==> config.mk <==
export PLATFORM = asap7
export DESIGN_NAME = instr_fetch_unit_flat
export DESIGN_NICKNAME = d
export VERILOG_FILES = /design/src/rtl/riscv_pkg.sv /design/src/rtl/instr_fetch_unit_if.sv /design/src/rtl/next_pc_calc.sv /design/src/rtl/instr_fetch_unit.sv /design/src/flat_wrapper.sv
export SDC_FILE = /design/constraint.sdc
export NUM_CORES = 1
export LEC_CHECK = 0
export BUFFER_PORTS_ARGS = -buffer_cell BUFx2_ASAP7_75t_R
export CORE_ASPECT_RATIO = 2
export CORE_UTILIZATION = 45
export CORNER = TC
export DETAILED_ROUTE_END_ITERATION = 7
export GPL_TIMING_DRIVEN = 0
export PLACE_DENSITY = 0.75
export SLEW_MARGIN = 5
export SYNTH_ARGS = -nofsm -noshare
export SYNTH_HDL_FRONTEND = slang
export SYNTH_SLANG_ARGS = --single-unit
==> constraint.sdc <==
# times in ps, capacitances in fF
create_clock -name clk -period 560 [get_ports clk]
set_input_delay 56 -clock clk [delete_from_list [all_inputs] [get_ports clk]]
set_output_delay 56 -clock clk [all_outputs]
set_load 0.5 [all_outputs]
==> src/rtl/riscv_pkg.sv <==
// Shared fetch-side definitions: widths, the canonical NOP and the fetch FSM state encoding.
package riscv_pkg;
    localparam int XLEN = 64;
    localparam int ILEN = 32;
    localparam logic [ILEN-1:0] NOP_INSTR = 32'h0000_0013;

    typedef enum logic [1:0] {
        FETCH = 2'd0,
        WAIT  = 2'd1,
        HOLD  = 2'd2,
        HALT  = 2'd3
    } fetch_state_t;
endpackage

==> src/rtl/instr_fetch_unit_if.sv <==
// Bundles the memory, decode and redirect signals of the fetch unit; master is the fetch unit side.
interface instr_fetch_unit_if #(
    parameter int XLEN = riscv_pkg::XLEN
) ();
    import riscv_pkg::*;

    logic              imem_req;
    logic [XLEN-1:0]   imem_addr;
    logic              imem_rvalid;
    logic [ILEN-1:0]   imem_rdata;

    // Decode handshake: a transfer happens on a rising edge where instr_valid & instr_ready;
    // instr/instr_pc are held unchanged while instr_valid=1 and the transfer has not happened.
    logic              instr_valid;
    logic              instr_ready;
    logic [ILEN-1:0]   instr;
    logic [XLEN-1:0]   instr_pc;

    logic              redirect_valid;
    logic              redirect_jalr;
    logic [XLEN-1:0]   redirect_base;
    logic [XLEN-1:0]   redirect_imm;
    logic [XLEN-1:0]   redirect_rs1;
    logic              misalign_err;

    fetch_state_t      dbg_state;

    modport master (
        output imem_req, imem_addr, instr_valid, instr, instr_pc, misalign_err, dbg_state,
        input  imem_rvalid, imem_rdata, instr_ready,
        input  redirect_valid, redirect_jalr, redirect_base, redirect_imm, redirect_rs1
    );

    modport slave (
        input  imem_req, imem_addr, instr_valid, instr, instr_pc, misalign_err, dbg_state,
        output imem_rvalid, imem_rdata, instr_ready,
        output redirect_valid, redirect_jalr, redirect_base, redirect_imm, redirect_rs1
    );
endinterface

==> src/rtl/next_pc_calc.sv <==
// Redirect target adder: base+imm for branch/JAL, (rs1+imm)&~1 for JALR, plus a 4-byte misalignment flag.
module next_pc_calc #(
    parameter int XLEN = riscv_pkg::XLEN
) (
    input  logic            i_jalr,
    input  logic [XLEN-1:0] i_base,
    input  logic [XLEN-1:0] i_imm,
    input  logic [XLEN-1:0] i_rs1,
    output logic [XLEN-1:0] o_target,
    output logic            o_misaligned
);
    logic [XLEN-1:0] w_sum;

    always_comb begin
        w_sum        = i_jalr ? (i_rs1 + i_imm) : (i_base + i_imm);
        o_target     = {w_sum[XLEN-1:1], w_sum[0] & ~i_jalr};
        o_misaligned = o_target[1];
    end
endmodule

==> src/rtl/instr_fetch_unit.sv <==
// Single-outstanding instruction fetch: FETCH -> WAIT -> HOLD loop with redirect override and sticky HALT.
module instr_fetch_unit #(
    parameter int              XLEN     = riscv_pkg::XLEN,
    parameter logic [XLEN-1:0] RESET_PC = '0
) (
    input  logic               clk,
    input  logic               rst_n,
    instr_fetch_unit_if.master bus
);
    import riscv_pkg::*;

    fetch_state_t     r_state;
    logic [XLEN-1:0]  r_pc;
    logic             r_drop;
    logic             r_instr_valid;
    logic [ILEN-1:0]  r_instr;
    logic [XLEN-1:0]  r_instr_pc;
    logic             r_misalign;

    logic [XLEN-1:0]  w_target;
    logic             w_misaligned;
    logic             w_outstanding;

    next_pc_calc #(.XLEN(XLEN)) u_next_pc_calc (
        .i_jalr       (bus.redirect_jalr),
        .i_base       (bus.redirect_base),
        .i_imm        (bus.redirect_imm),
        .i_rs1        (bus.redirect_rs1),
        .o_target     (w_target),
        .o_misaligned (w_misaligned)
    );

    // A response arriving in the same cycle as the redirect is consumed now, so nothing is left to drop.
    assign w_outstanding = (r_state == WAIT) && !bus.imem_rvalid;

    always_ff @(posedge clk) begin
        if (!rst_n) begin
            r_state       <= FETCH;
            r_pc          <= RESET_PC;
            r_drop        <= 1'b0;
            r_instr_valid <= 1'b0;
            r_instr       <= NOP_INSTR;
            r_instr_pc    <= RESET_PC;
            r_misalign    <= 1'b0;
        end else if (bus.redirect_valid && (r_state != HALT)) begin
            r_instr_valid <= 1'b0;
            if (w_misaligned) begin
                r_misalign <= 1'b1;
                r_drop     <= 1'b0;
                r_state    <= HALT;
            end else begin
                r_pc <= w_target;
                if (w_outstanding) begin
                    r_drop  <= 1'b1;
                    r_state <= WAIT;
                end else begin
                    r_drop  <= 1'b0;
                    r_state <= FETCH;
                end
            end
        end else begin
            case (r_state)
                FETCH: r_state <= WAIT;
                WAIT: begin
                    if (bus.imem_rvalid) begin
                        if (r_drop) begin
                            r_drop  <= 1'b0;
                            r_state <= FETCH;
                        end else begin
                            r_instr       <= bus.imem_rdata;
                            r_instr_pc    <= r_pc;
                            r_instr_valid <= 1'b1;
                            r_pc          <= r_pc + XLEN'(4);
                            r_state       <= HOLD;
                        end
                    end
                end
                HOLD: begin
                    if (bus.instr_ready) begin
                        r_instr_valid <= 1'b0;
                        r_state       <= FETCH;
                    end
                end
                default: r_state <= HALT;
            endcase
        end
    end

    assign bus.imem_req     = rst_n && (r_state == FETCH) && !bus.redirect_valid;
    assign bus.imem_addr    = r_pc;
    assign bus.instr_valid  = r_instr_valid;
    assign bus.instr        = r_instr;
    assign bus.instr_pc     = r_instr_pc;
    assign bus.misalign_err = r_misalign;
    assign bus.dbg_state    = r_state;
endmodule
==> src/flat_wrapper.sv <==
// flat-port wrapper written by rule: the top's interface ports become plain ports
module instr_fetch_unit_flat import riscv_pkg::*;
#(
    parameter int              XLEN     = riscv_pkg::XLEN,
    parameter logic [XLEN-1:0] RESET_PC = '0
)
  (clk, rst_n, bus_imem_req, bus_imem_addr, bus_instr_valid, bus_instr, bus_instr_pc, bus_misalign_err, bus_dbg_state, bus_imem_rvalid, bus_imem_rdata, bus_instr_ready, bus_redirect_valid, bus_redirect_jalr, bus_redirect_base, bus_redirect_imm, bus_redirect_rs1);
  instr_fetch_unit_if #(.XLEN(XLEN)) bus_i ();
  input  logic clk;
  input  logic rst_n;
  output wire logic [$bits(bus_i.imem_req)-1:0] bus_imem_req;
  output wire logic [$bits(bus_i.imem_addr)-1:0] bus_imem_addr;
  output wire logic [$bits(bus_i.instr_valid)-1:0] bus_instr_valid;
  output wire logic [$bits(bus_i.instr)-1:0] bus_instr;
  output wire logic [$bits(bus_i.instr_pc)-1:0] bus_instr_pc;
  output wire logic [$bits(bus_i.misalign_err)-1:0] bus_misalign_err;
  output wire logic [$bits(bus_i.dbg_state)-1:0] bus_dbg_state;
  input wire logic [$bits(bus_i.imem_rvalid)-1:0] bus_imem_rvalid;
  input wire logic [$bits(bus_i.imem_rdata)-1:0] bus_imem_rdata;
  input wire logic [$bits(bus_i.instr_ready)-1:0] bus_instr_ready;
  input wire logic [$bits(bus_i.redirect_valid)-1:0] bus_redirect_valid;
  input wire logic [$bits(bus_i.redirect_jalr)-1:0] bus_redirect_jalr;
  input wire logic [$bits(bus_i.redirect_base)-1:0] bus_redirect_base;
  input wire logic [$bits(bus_i.redirect_imm)-1:0] bus_redirect_imm;
  input wire logic [$bits(bus_i.redirect_rs1)-1:0] bus_redirect_rs1;
  assign bus_imem_req = bus_i.imem_req;
  assign bus_imem_addr = bus_i.imem_addr;
  assign bus_instr_valid = bus_i.instr_valid;
  assign bus_instr = bus_i.instr;
  assign bus_instr_pc = bus_i.instr_pc;
  assign bus_misalign_err = bus_i.misalign_err;
  assign bus_dbg_state = bus_i.dbg_state;
  assign bus_i.imem_rvalid = bus_imem_rvalid;
  assign bus_i.imem_rdata = bus_imem_rdata;
  assign bus_i.instr_ready = bus_instr_ready;
  assign bus_i.redirect_valid = bus_redirect_valid;
  assign bus_i.redirect_jalr = bus_redirect_jalr;
  assign bus_i.redirect_base = bus_redirect_base;
  assign bus_i.redirect_imm = bus_redirect_imm;
  assign bus_i.redirect_rs1 = bus_redirect_rs1;
  instr_fetch_unit #(.XLEN(XLEN), .RESET_PC(RESET_PC)) u_core (.clk(clk), .rst_n(rst_n), .bus(bus_i));
endmodule
---- After elaboration in Yosys (flattened, before gate mapping) ----
Cells that the tools add are included.
operators by class
  $add $sub $neg .......................... 3
  multiply operators ...................... 0
  divide/modulo/power cells ............... 0
  $lt $le $gt $ge ......................... 0
  equal/unequal tests ..................... 10
  shift operators ......................... 0
  muxes and demuxes ....................... 22
  bitwise logic cells ..................... 5
  reductions and logical operators ........ 17
operators with widths
  kind                                                    number
  two-way mux 64 bit                                      6
  adder 64 bit                                            2
  adder 64 x 3 -> 64 bit (second input constant)          1
  inequality test 2 bit (second input constant)           6
  AND reduction 4 bit                                     3
  two-way mux 2 bit                                       5
  two-way mux 1 bit                                       9
  case mux 2 bit (3 select lines)                         1
  AND reduction 2 bit                                     3
  nonzero test 2 bit                                      3
  logical AND 1 bit                                       4
  inverter 1 bit                                          4
  inequality test 3 x 2 -> 1 bit (second input constant)  1
  inequality test 3 bit (second input constant)           1
  equality test 2 x 1 -> 1 bit (second input constant)    1
  equality test 2 bit (second input constant)             1
  zero test 1 bit                                         2
  zero test 2 bit                                         1
  case mux 1 bit (2 select lines)                         1
  OR reduction 2 bit                                      1
  bitwise AND 1 bit                                       1
storage, ports and cells
  register bits after elaboration ......... 165
  bits in latches ......................... 0
  RAM bits ................................ 0
  memory bits (read-only) ................. 0
  input bits .............................. 230
  output and inout port bits .............. 165
  memories kept ........................... 0

---- Logic depth before layout (Yosys ltp) ----
Gate-level depths: netlist (run 1).
  word-level depth ........................ 5
  gate-level depth with buffers ........... 15
  depth with buffers taken out ............ 13

---- By module ----
From an unflattened synthesis (run 1), not the netlist that was laid out.
second synthesis, totals
  cells, all modules ...................... 1838
  area, all modules ....................... 209.019 µm²
modules (own cells, without submodules)
  module            instances  cells each  area an instance (µm²)  sequential area each (µm²)
  instr_fetch_unit  1          1076        127.371                 48.114
  next_pc_calc      1          762         81.648                  0.000

---- Worst setup path after synthesis (run 1) ----
No wires, ideal clock.
  path type ............................... reg-to-reg
  from .................................... register u_core.r_pc[2] (netlist: u_core.bus.imem_addr[2])
  to ...................................... register u_core.r_pc[58] (netlist: u_core.bus.imem_addr[58])
  arrival ................................. 577.8 ps
  required time ........................... 539.2 ps
  path slack .............................. -38.6 ps
  stages on the path, launching flop included .. 15
  buffers on the path ..................... 3
  period minus slack after synthesis ...... 598.6 ps
  path through ............................ DFFHQNx1 -> OR4x1 -> OR5x1 -> BUFx3 -> OR5x1 -> OR4x1 -> BUFx3 -> OR2x2 -> BUFx3 -> OR4x1 -> OR5x1 -> OR5x1 -> AO21x1 -> OA21x2 -> AOI221x1
on the way
  cells in the longest elaborated chain, start to end .. 5
ends and longest elaborated chain
  what                    RTL line                source
  start, declared         instr_fetch_unit.sv:13  logic [XLEN-1:0] r_pc;
  start signal, assigned  instr_fetch_unit.sv:52  r_pc <= w_target;
  start signal, assigned  instr_fetch_unit.sv:73  r_pc <= r_pc + XLEN'(4);
  adder 64 x 3 -> 64 bit  instr_fetch_unit.sv:73
  two-way mux 64 bit      instr_fetch_unit.sv:66  if (r_drop) begin
  two-way mux 64 bit      instr_fetch_unit.sv:65  if (bus.imem_rvalid) begin
  two-way mux 64 bit      instr_fetch_unit.sv:62  case (r_state)
  two-way mux 64 bit      instr_fetch_unit.sv:45  end else if (bus.redirect_valid && (r_state != HALT)) begin
Every way passes these cells. The select of a mux whose other input is x is not followed.
A chain may end at the register's enable or synchronous reset.

---- Worst setup path after layout (run 1) ----
  from .................................... register u_core.r_pc[3] (netlist: u_core.bus.imem_addr[3])
  to ...................................... register u_core.r_pc[63] (netlist: u_core.bus.imem_addr[63])
The elaborated chain is that of the path after synthesis.

==> run metrics, run 1 <==
FP Rows=112; final hold vios=0; Starting Density=between 40 and 50%; Setup crit end kind=flip-flop; Root Driver=BUFx8; TritonCTS clock tree=built; Tcrit/Tclk final=between 90% and 100%; mapped cell area=between 200 and 250 µm²; Leak=roughly 0.23 µW; RR Endpoint=u_core.bus.imem_addr[63]; hold buffers post-CTS=0; first-pass GRT wire length=9370 µm; core footprint=~460 µm²; vias in the first global route=approximately 18000; final critical-path required period=550 ps; critical path startpoint category=flip-flop; htree depth=4; FF+latch count, synth=~160; Hold WC Path Type=input pin to flip-flop; mean area per synthesized cell=~0.11 µm²; max_cap viols=0; post-route ant nets=0; tightest hold margin=roughly 21 ps; DR iter-0 viols=just over 400; crit path DAT=622 ps; total CTS buffers=17; GR Overflow Total=0; Final Setup Violations=0; RSZ-0062 raised after global routing=no; Synth warnings=1; num ports=approximately 400; data required time of the worst path=between 600 and 700 ps; async set or reset register ratio after synthesis=0%; TritonCTS Sinks=approximately 160; clock buffer depth=2; port bufs=slightly below 400; CP startpoint=u_core.bus.imem_addr[3]; Finished Layout Cells=~2500; worst r2r path cells=13; CP Capture Point=u_core.bus.imem_addr[63]; clock slew at reported path FFs=approximately 14 ps; gate count after technology mapping=around 1800; Tot Pwr=roughly 1400 µW; DRT Wirelength=around 6300 µm; cell area after layout=roughly 250 µm²; share of post-route cells with drive strength above 1=a little over half; Die Area=between 500 and 600 µm²; Worst Clk Skew=between 6 and 7 ps; Worst Hold Launch=bus_imem_rdata[4]; final core occ=about 55%; Die Ht=about 32 µm; number of diodes=0; FMAX=1820 MHz; Synth-to-Final Area Change=21.1%; reg2reg setup slack=about 10 ps; Slew HR=64.7%; Netlist cell types=38; CP max FO=4; largest net degree at the start of global routing=17; Via density=7.54; placer congestion estimate=slightly above 0.6; PwrDens=5570 mW/mm²; Vias=approximately 19000; status=completed; critical path class=flip-flop to flip-flop; launch point of the worst reg-to-reg path=u_core.bus.imem_addr[3]; # DRC=0; Worst Max-Slew Pin Slew=approximately 110 ps; IR drop worst, VDD=around 0.0030 V; Clk Latency, worst-skew pair=around 80 ps; Final Max Slew Viols=0; DP Cell Count=around 2500; WL per Instance=approximately 2.5 µm; register area share after synthesis=22.7%; Final nets=about 2500; top_reg_cell synth=DFFHQNx1; Chip Width=~17 µm; Pre-antenna DRT Iters=5; hpwl dp=about 5400 µm; gr usage total=about an eighth; placed cell areas=244 µm²
-- worst max-delay path: stages, from the launching register on --
cell      delay [ps]
DFFHQNx1          58
OR4x1             45
OR5x1             49
BUFx3             22
OR5x1             49
OR4x1             48
BUFx3             25
OR4x1             50
OR3x1             40
OR5x1             55
AND3x1            23
OR3x1             30
AO21x1            23
OA21x2            23
-- cell usage in the layout, fill, tap and decap left out, types with 4 or more instances in the layout --
cell type / synthesis / layout
NAND2x1: 111 / 111
NOR2x1: 14 / 14
AO221x1: 26 / 26
AND2x2: 238 / 238
AOI21x1: 34 / 34
AOI221x1: 6 / 6
BUFx16f: 0 / 16
OR5x1: 11 / 11
XNOR2x2: 28 / 28
XOR2x2: 91 / 91
NOR3x1: 5 / 5
AND4x1: 46 / 46
BUFx3: 3 / 13
AOI22x1: 4 / 4
AO21x1: 251 / 251
OR4x1: 14 / 14
BUFx10: 0 / 5
AND3x1: 65 / 65
OA211x2: 143 / 143
AO32x1: 16 / 16
BUFx2: 91 / 486
MAJx2: 51 / 51
OA31x2: 4 / 4
OA21x2: 47 / 47
AO22x1: 5 / 5
OR3x1: 58 / 58
OAI21x1: 30 / 30
AND5x1: 5 / 5
INVx1: 188 / 188
OR2x2: 65 / 65
DFFHQNx1: 163 / 163
AOI211x1: 5 / 5
-- worst min-delay path by stage --
stage	endpoint	cells after the start	slack, ps
after floorplan	u_core.bus.imem_addr[41]	1	65
after global routing	u_core.bus.instr[4]	3	19
after CTS	u_core.bus.instr[4]	3	17
after global placement	u_core.bus.instr[1]	2	69
after detailed placement	u_core.bus.instr[0]	2	69
final	u_core.bus.instr[4]	3	21
-- metrics by stage --
stage / setup slack, ps / setup TNS (ps)
floorplan: -16.4 / -16.4
global placement: -69.7 / -2773
detailed placement: -75.2 / -3203
CTS: 3.67 / 0
global route: 2.00 / 0
finish: 10.2 / 0
-- state kept, by name, indices dropped and copies added, names as in the netlist --
register                 flops
u_core.bus.instr            32
u_core.bus.instr_valid       1
u_core.bus.misalign_err      1
u_core.bus.instr_pc         63
u_core.r_drop                1
u_core.bus.imem_addr        63
u_core.bus.dbg_state         2
-- repair_timing --
item,4_1_cts,5_1_grt
setup endpoints to repair,6,27
setup buffers,8,4
resized for setup,1,0
pin swaps,7,8
-- layer usage --
layer / up-vias / routed length, µm / track usage, %
M1: 7271 / - / -
M2: 9901 / 1990 / 24.5
M3: 1332 / 3310 / 30.1
M4: 274 / 651 / 3.74
M5: 0 / 381 / 5.38
M6: 0 / 0 / 0
M7: - / 0 / 0
-- kinds of logic (layout without fill, tap and decap cells) --
kind of cell	Yosys count	after routing	synth area share (%)
simple gates	635	635	27.5
other cells	1	2	0.0209
buf+inv	282	715	7.24
flops	163	163	22.7
xor+xnor	119	119	9.13
compound gates	582	582	30.1
fa+ha+maj	52	52	3.30
-- where the power goes --
| group | internal (µW) | switching [µW] | total, µW |
|---|---|---|---|
| clock network | 302 | 149 | 451 |
| logic | 276 | 260 | 536 |
| registers | 395 | 28.2 | 424 |
| total | 973 | 438 | 1410 |
-- layout make-up --
cell class	instances	area, µm²
fillers	2519	206
multi-input cells	1388	146
flip-flops and latches	163	47.5
repair buffers	404	29.6
inverters	188	8.22
clock buffers	29	7.98
plain buffers	92	6.72
well taps	224	6.53
clock inverters	2	0.175
tie cells	2	0.0875
-- Yosys cell counts, types with 2 or more instances --
| library cell | n | area (µm²) |
|---|---|---|
| AO31x2 | 2 | 0.467 |
| NOR3x1 | 5 | 0.802 |
| AO22x1 | 5 | 0.656 |
| OAI21x1 | 30 | 3.50 |
| AO221x1 | 26 | 3.79 |
| AOI21x1 | 34 | 3.97 |
| AO32x1 | 16 | 1.87 |
| AO211x2 | 3 | 0.700 |
| OA22x2 | 3 | 0.437 |
| AND4x1 | 46 | 4.69 |
| INVx1 | 188 | 8.22 |
| MAJx2 | 51 | 6.69 |
| AOI221x1 | 6 | 1.22 |
| OR2x2 | 65 | 5.69 |
| OA211x2 | 143 | 16.7 |
| XNOR2x2 | 28 | 4.49 |
| OR5x1 | 11 | 1.28 |
| OA21x2 | 47 | 4.80 |
| OR4x1 | 14 | 1.43 |
| BUFx2 | 91 | 6.63 |
| OR3x1 | 58 | 5.07 |
| OA31x2 | 4 | 0.875 |
| OAI22x1 | 2 | 0.292 |
| AND3x1 | 65 | 5.69 |
| AOI22x1 | 4 | 0.583 |
| DFFHQNx1 | 163 | 47.5 |
| NOR2x1 | 14 | 1.22 |
| AO21x1 | 251 | 22.0 |
| NAND2x1 | 111 | 9.71 |
| BUFx3 | 3 | 0.262 |
| AND2x2 | 238 | 20.8 |
| AND5x1 | 5 | 0.583 |
| NAND3x1 | 3 | 0.481 |
| AOI211x1 | 5 | 0.875 |
| XOR2x2 | 91 | 14.6 |
(Power assumes the default switching activity.)
==> run 2: changes to the inputs <==
--- a/config.mk
+++ b/config.mk
@@ -7,12 +7,13 @@
 export LEC_CHECK = 0
 export BUFFER_PORTS_ARGS = -buffer_cell BUFx2_ASAP7_75t_R
 export CORE_ASPECT_RATIO = 2
-export CORE_UTILIZATION = 45
+export CORE_MARGIN = 1
+export CORE_UTILIZATION = 51
 export CORNER = TC
 export DETAILED_ROUTE_END_ITERATION = 7
 export GPL_TIMING_DRIVEN = 0
-export PLACE_DENSITY = 0.75
-export SLEW_MARGIN = 5
+export PLACE_DENSITY = 0.83
+export SLEW_MARGIN = 15
 export SYNTH_ARGS = -nofsm -noshare
 export SYNTH_HDL_FRONTEND = slang
 export SYNTH_SLANG_ARGS = --single-unit
==> run 2 against run 1 <==
  * The run now ends with negative setup slack unresolved
  * Global-route usage increased by 1.4 points
  * Largest power group unchanged
  * Clock-buffer cell count shrank 3
  * Sequential share of layout area about the same
  * Die area decreased by 11%
  * Non-clock buffer count did not move
  * Combinational power about the same
  * Utilization up 7.4 points
  * Critical endpoint is now u_core.bus.imem_addr[58]
==> run metrics, run 2 (synthesis gave the netlist of run 1 again) <==
status=finished with violations; violated checks=negative setup slack; Hold WC Path Type=input pin to flip-flop; htree depth=4; fin worst setup slack=-2.89 ps; hold path cells=3; first-pass GRT wire length=9250 µm; TritonCTS Sinks=roughly 160; final core occ=between 60% and 70%; tightest hold margin=roughly 22 ps; Worst Max-Slew Pin Slew=around 110 ps; worst r2r path cells=14; critical path class=flip-flop to flip-flop; FMAX=approximately 1800 MHz; port bufs=392; Via density=approximately 7.6; DR iter-0 viols=between 300 and 400; WL per Instance=~2.5 µm; Final Max Slew Viols=0; clock buffer depth=2; sequential cell area=around 48 µm²; Vias=between 15000 and 20000; Final nets=around 2500; commonest non-fill, non-tap cells in the layout=483 x BUFx2, 251 x AO21x1, 238 x AND2x2, 188 x INVx1, 163 x DFFHQNx1; launch point of the worst reg-to-reg path=u_core.bus.imem_addr[4]; num ports=395; number of diodes=0; placer congestion estimate=roughly 0.61; Worst Hold Launch=bus_imem_rdata[4]; TritonCTS clock tree=built; Pre-antenna DRT Iters=4; final critical-path required period=between 500 and 600 ps; core footprint=just over 400 µm²; DRT Wirelength=6180 µm; Chip Width=about 16 µm; most common cell after layout, fill and taps aside=BUFx2; hpwl dp=around 5300 µm; RR Endpoint=u_core.bus.imem_addr[58]; Root Driver=BUFx8; PwrDens=around 5600 mW/mm²; largest net degree at the start of global routing=17; total CTS buffers=17; reg2reg setup slack=-3 ps; Die Ht=30.6 µm; gr usage total=~15%; Synth-to-Final Area Change=21.1%; # DRC=0; Layout fillers=2280; Final Setup Violations=1; CP startpoint=u_core.bus.imem_addr[4]; Die Area=500 µm²; Setup crit end kind=flip-flop; Leak=0.234 µW; Tcrit/Tclk final=101%; Clk Latency, worst-skew pair=around 81 ps; final hold vios=0; FP Rows=between 100 and 150; IR drop worst, VDD=around 0.0031 V; Starting Density=between 50% and 60%; GR Overflow Total=0; Hold Path Sink=u_core.bus.instr[4]; Slew HR=~66%; CP max FO=10; Tot Pwr=about 1400 µW; clock slew at reported path FFs=around 14 ps; hold buffers post-CTS=0; data required time of the worst path=621 ps; max_cap viols=0; area of the multi-input gates=approximately 150 µm²; post-route ant nets=0; share of post-route cells with drive strength above 1=between 50% and 60%; RSZ-0062 raised after global routing=yes; crit path DAT=about 620 ps; Worst Clk Skew=approximately 7.7 ps; critical path startpoint category=flip-flop; pre-CTS WS=-74.1 ps; Setup TNS Final=-2.89 ps; vias in the first global route=between 15000 and 20000
run 2: changes by cell type in the layout (fill, tap and decap cells not counted), sizes merged:
cell / before / now
BUF: 525 / 522
INV: 190 / 193
run 2: worst max path at each step:
stage | cells past startpoint | endpoint | slack [ps]
final | 14 | u_core.bus.imem_addr[58] | -3
after global routing | 14 | u_core.bus.imem_addr[58] | -10
after CTS | 14 | u_core.bus.imem_addr[58] | 4
after detailed placement | 14 | u_core.bus.imem_addr[51] | -74
after global placement | 14 | u_core.bus.imem_addr[51] | -67
after floorplan | 14 | u_core.bus.imem_addr[58] | -16
run 2: repair_timing:
action	CTS	global route
setup buffers	8	2
gates resized for setup	1	0
setup endpoints to repair	8	7
pin swaps	4	3
run 2: routing by layer:
layer	track usage [%]	vias to the layer above	routed length [µm]
M5	5.33	0	320
M3	33.8	1457	3300
M2	26.9	9831	1810
M7	0	-	0
M4	4.15	261	739
M1	-	7271	-
M6	0	0	0
run 2: cell type report:
| type | count | area share [%] |
|---|---|---|
| tie | 2 | 0.0346 |
| inverter | 188 | 3.25 |
| multi-input combinational | 1388 | 57.8 |
| buffer | 94 | 2.77 |
| clock buffer | 26 | 3.09 |
| sequential | 163 | 18.8 |
| tap | 210 | 2.42 |
| clock inverter | 5 | 0.196 |
| timing repair buffer | 402 | 11.6 |
run 2: worst max-delay path, cell delays in order, from the launching register on:
cell,delay (ps)
DFFHQNx1,53
OR4x1,47
OR5x1,49
BUFx3,22
OR5x1,52
OR4x1,44
BUFx6f,24
OR2x2,26
BUFx6f,20
OR4x1,44
OR5x1,51
OR5x1,46
AO21x1,24
OA21x2,25
AOI221x1,14
run 2: per-stage QoR:
stage	cells	cell area, µm²
finish	2478	253
CTS	2476	253
global placement	2437	244
floorplan	1835	209
detailed placement	2437	244
global route	2478	253
run 2: report_power, final:
group	switching, µW	total [µW]	internal, µW
logic	259	535	276
registers	28.1	424	395
clock network	155	458	302
==> run 3: changes to the inputs <==
--- a/config.mk
+++ b/config.mk
@@ -13,6 +13,7 @@
 export DETAILED_ROUTE_END_ITERATION = 7
 export GPL_TIMING_DRIVEN = 0
 export PLACE_DENSITY = 0.83
+export RECOVER_POWER = 50
 export SLEW_MARGIN = 15
 export SYNTH_ARGS = -nofsm -noshare
 export SYNTH_HDL_FRONTEND = slang
==> run 3 against run 2 <==
  * Die area unchanged
  * Utilization about the same
  * Critical path depth unchanged
  * Non-clock buffer count unchanged
  * The flow still finishes with violations (negative setup slack)
  * Critical endpoint unchanged
  * Clock power about the same
  * Clock skew decreased by 0.19 ps
  * Sequential power about the same
  * Highest routed layer unchanged
  * Global-route usage unchanged
  * Power about the same
  * Combinational power about the same
  * Design area about the same
==> run metrics, run 3 (synthesis gave the netlist of run 1 again) <==
status=finished with violations; violated checks=negative setup slack; Worst Max-Slew Pin Slew=110 ps; gr usage total=between 10 and 15%; DR iter-0 viols=between 300 and 400; placer congestion estimate=between 0.6 and 0.7; port bufs=392; clock buffer depth=2; Setup crit end kind=flip-flop; FP Rows=105; Layout fillers=approximately 2300; TritonCTS Sinks=163; pre-CTS WS=-74.1 ps; CP max FO=10; hold buffers post-CTS=0; Final Max Slew Viols=0; max_cap viols=0; final critical-path required period=around 560 ps; WL M3=~3300 µm; Worst Clk Skew=7.49 ps; critical path class=flip-flop to flip-flop; cell area after layout=between 200 and 300 µm²; vias in the first global route=approximately 18000; first-pass GRT wire length=between 9000 and 10000 µm; PwrDens=around 5600 mW/mm²; fin worst setup slack=-1.69 ps; Tcrit/Tclk final=100%; GR Overflow Total=0; crit path DAT=just over 600 ps; WL per Instance=2.49 µm; num ports=395; Starting Density=between 50 and 60%; Clk Latency, worst-skew pair=approximately 80 ps; post-route ant nets=0; share of post-route cells with drive strength above 1=between 50% and 60%; final core occ=62.6%; Root Driver=BUFx8; Die Ht=a little over 30 µm; # DRC=0; final hold vios=0; Pre-antenna DRT Iters=4; Chip Width=about 16 µm; number of diodes=0; IR drop worst, VDD=slightly above 0.003 V; M2 wire length=between 1500 and 2000 µm; most common cell after layout, fill and taps aside=BUFx2; commonest non-fill, non-tap cells in the layout=486 x BUFx2, 251 x AO21x1, 238 x AND2x2, 188 x INVx1, 163 x DFFHQNx1; TritonCTS clock tree=built; critical path startpoint category=flip-flop; Final Setup Violations=1; total CTS buffers=17; Vias=around 19000; Final nets=2487; Finished Layout Cells=~2500; core footprint=approximately 400 µm²; Slew HR=65.5%; RSZ-0062 raised after global routing=yes; placed cell areas=approximately 240 µm²; clock slew at reported path FFs=between 10 and 15 ps; Synth-to-Final Area Change=21.1%; Leak=between 0.2 and 0.25 µW; FMAX=roughly 1800 MHz; Via density=about 7.6; hpwl dp=5260 µm; M4 wire length=about 730 µm; DRT Wirelength=between 6000 and 7000 µm; data required time of the worst path=between 600 and 700 ps; Die Area=approximately 500 µm²; largest net degree at the start of global routing=17; Hold WC Path Type=input pin to flip-flop; DP Cell Count=between 2000 and 2500; htree depth=4
-- run 3: metal layers --
layer | vias up | track usage [%] | share of wire, %
M1 | 7271 | - | -
M3 | 1442 | 33.8 | 53
M5 | 0 | 5.33 | 5.3
M7 | - | 0 | 0
M6 | 0 | 0 | 0
M4 | 258 | 4.15 | 12
M2 | 9813 | 26.9 | 29
-- run 3: area by class of cell --
cell class | count | area, µm² | area share (%)
tie cells | 2 | 0.0875 | 0.0346
repair buffers | 402 | 29.4 | 11.6
multi-input cells | 1388 | 146 | 57.8
flip-flops and latches | 163 | 47.5 | 18.8
clock inverters | 5 | 0.496 | 0.196
clock buffers | 26 | 7.81 | 3.09
plain buffers | 94 | 7.01 | 2.77
inverters | 188 | 8.22 | 3.25
well taps | 210 | 6.12 | 2.42
-- run 3: through the flow --
| step | power [µW] | setup TNS, ps | hold WS (ps) |
|---|---|---|---|
| 6_report | 1420 | -1.69 | 22.0 |
| 4_1_cts | 1410 | 0 | 20.3 |
| 5_1_grt | 1450 | -10.5 | 18.9 |
| 2_1_floorplan | 831 | -16.4 | 65.4 |
| 3_3_place_gp | 954 | -2519 | 69.0 |
| 3_5_place_dp | 960 | -2933 | 71.3 |
-- run 3: worst max-delay path: stages, from the launching register on --
cell and delay [ps]:
DFFHQNx1 54, OR4x1 45, OR5x1 50, BUFx3 22
OR5x1 52, OR4x1 44, BUFx6f 24, OR2x2 26
BUFx6f 20, OR4x1 43, OR5x1 51, OR5x1 46
AO21x1 24, OA21x2 25, AOI221x1 14
-- run 3: power breakdown --
group          internal [µW]  total (µW)  switching (µW)
clock                    302         458             155
combinational            276         535             259
sequential               395         424            28.1
-- run 3: timing repair --
| item | CTS | global route |
|---|---|---|
| endpoints found under the hold margin | 0 | 0 |
| gates cloned | 0 | 0 |
| setup buffers | 8 | 2 |
| pin swaps | 4 | 3 |
| resized for setup | 1 | 0 |
| endpoints found under the setup margin | 8 | 7 |
-- run 3: path summary, 6_finish.rpt --
check / slack, ps / endpoint / startpoint / depth (start not counted)
hold reg to reg: 72 / u_core.bus.instr[4] / u_core.bus.instr[4] / 2
setup reg to reg: -2 / u_core.bus.imem_addr[58] / u_core.bus.imem_addr[3] / 14
setup / recovery: -2 / u_core.bus.imem_addr[58] / u_core.bus.imem_addr[3] / 14
hold / removal: 22 / u_core.bus.instr[4] / bus_imem_rdata[4] / 3
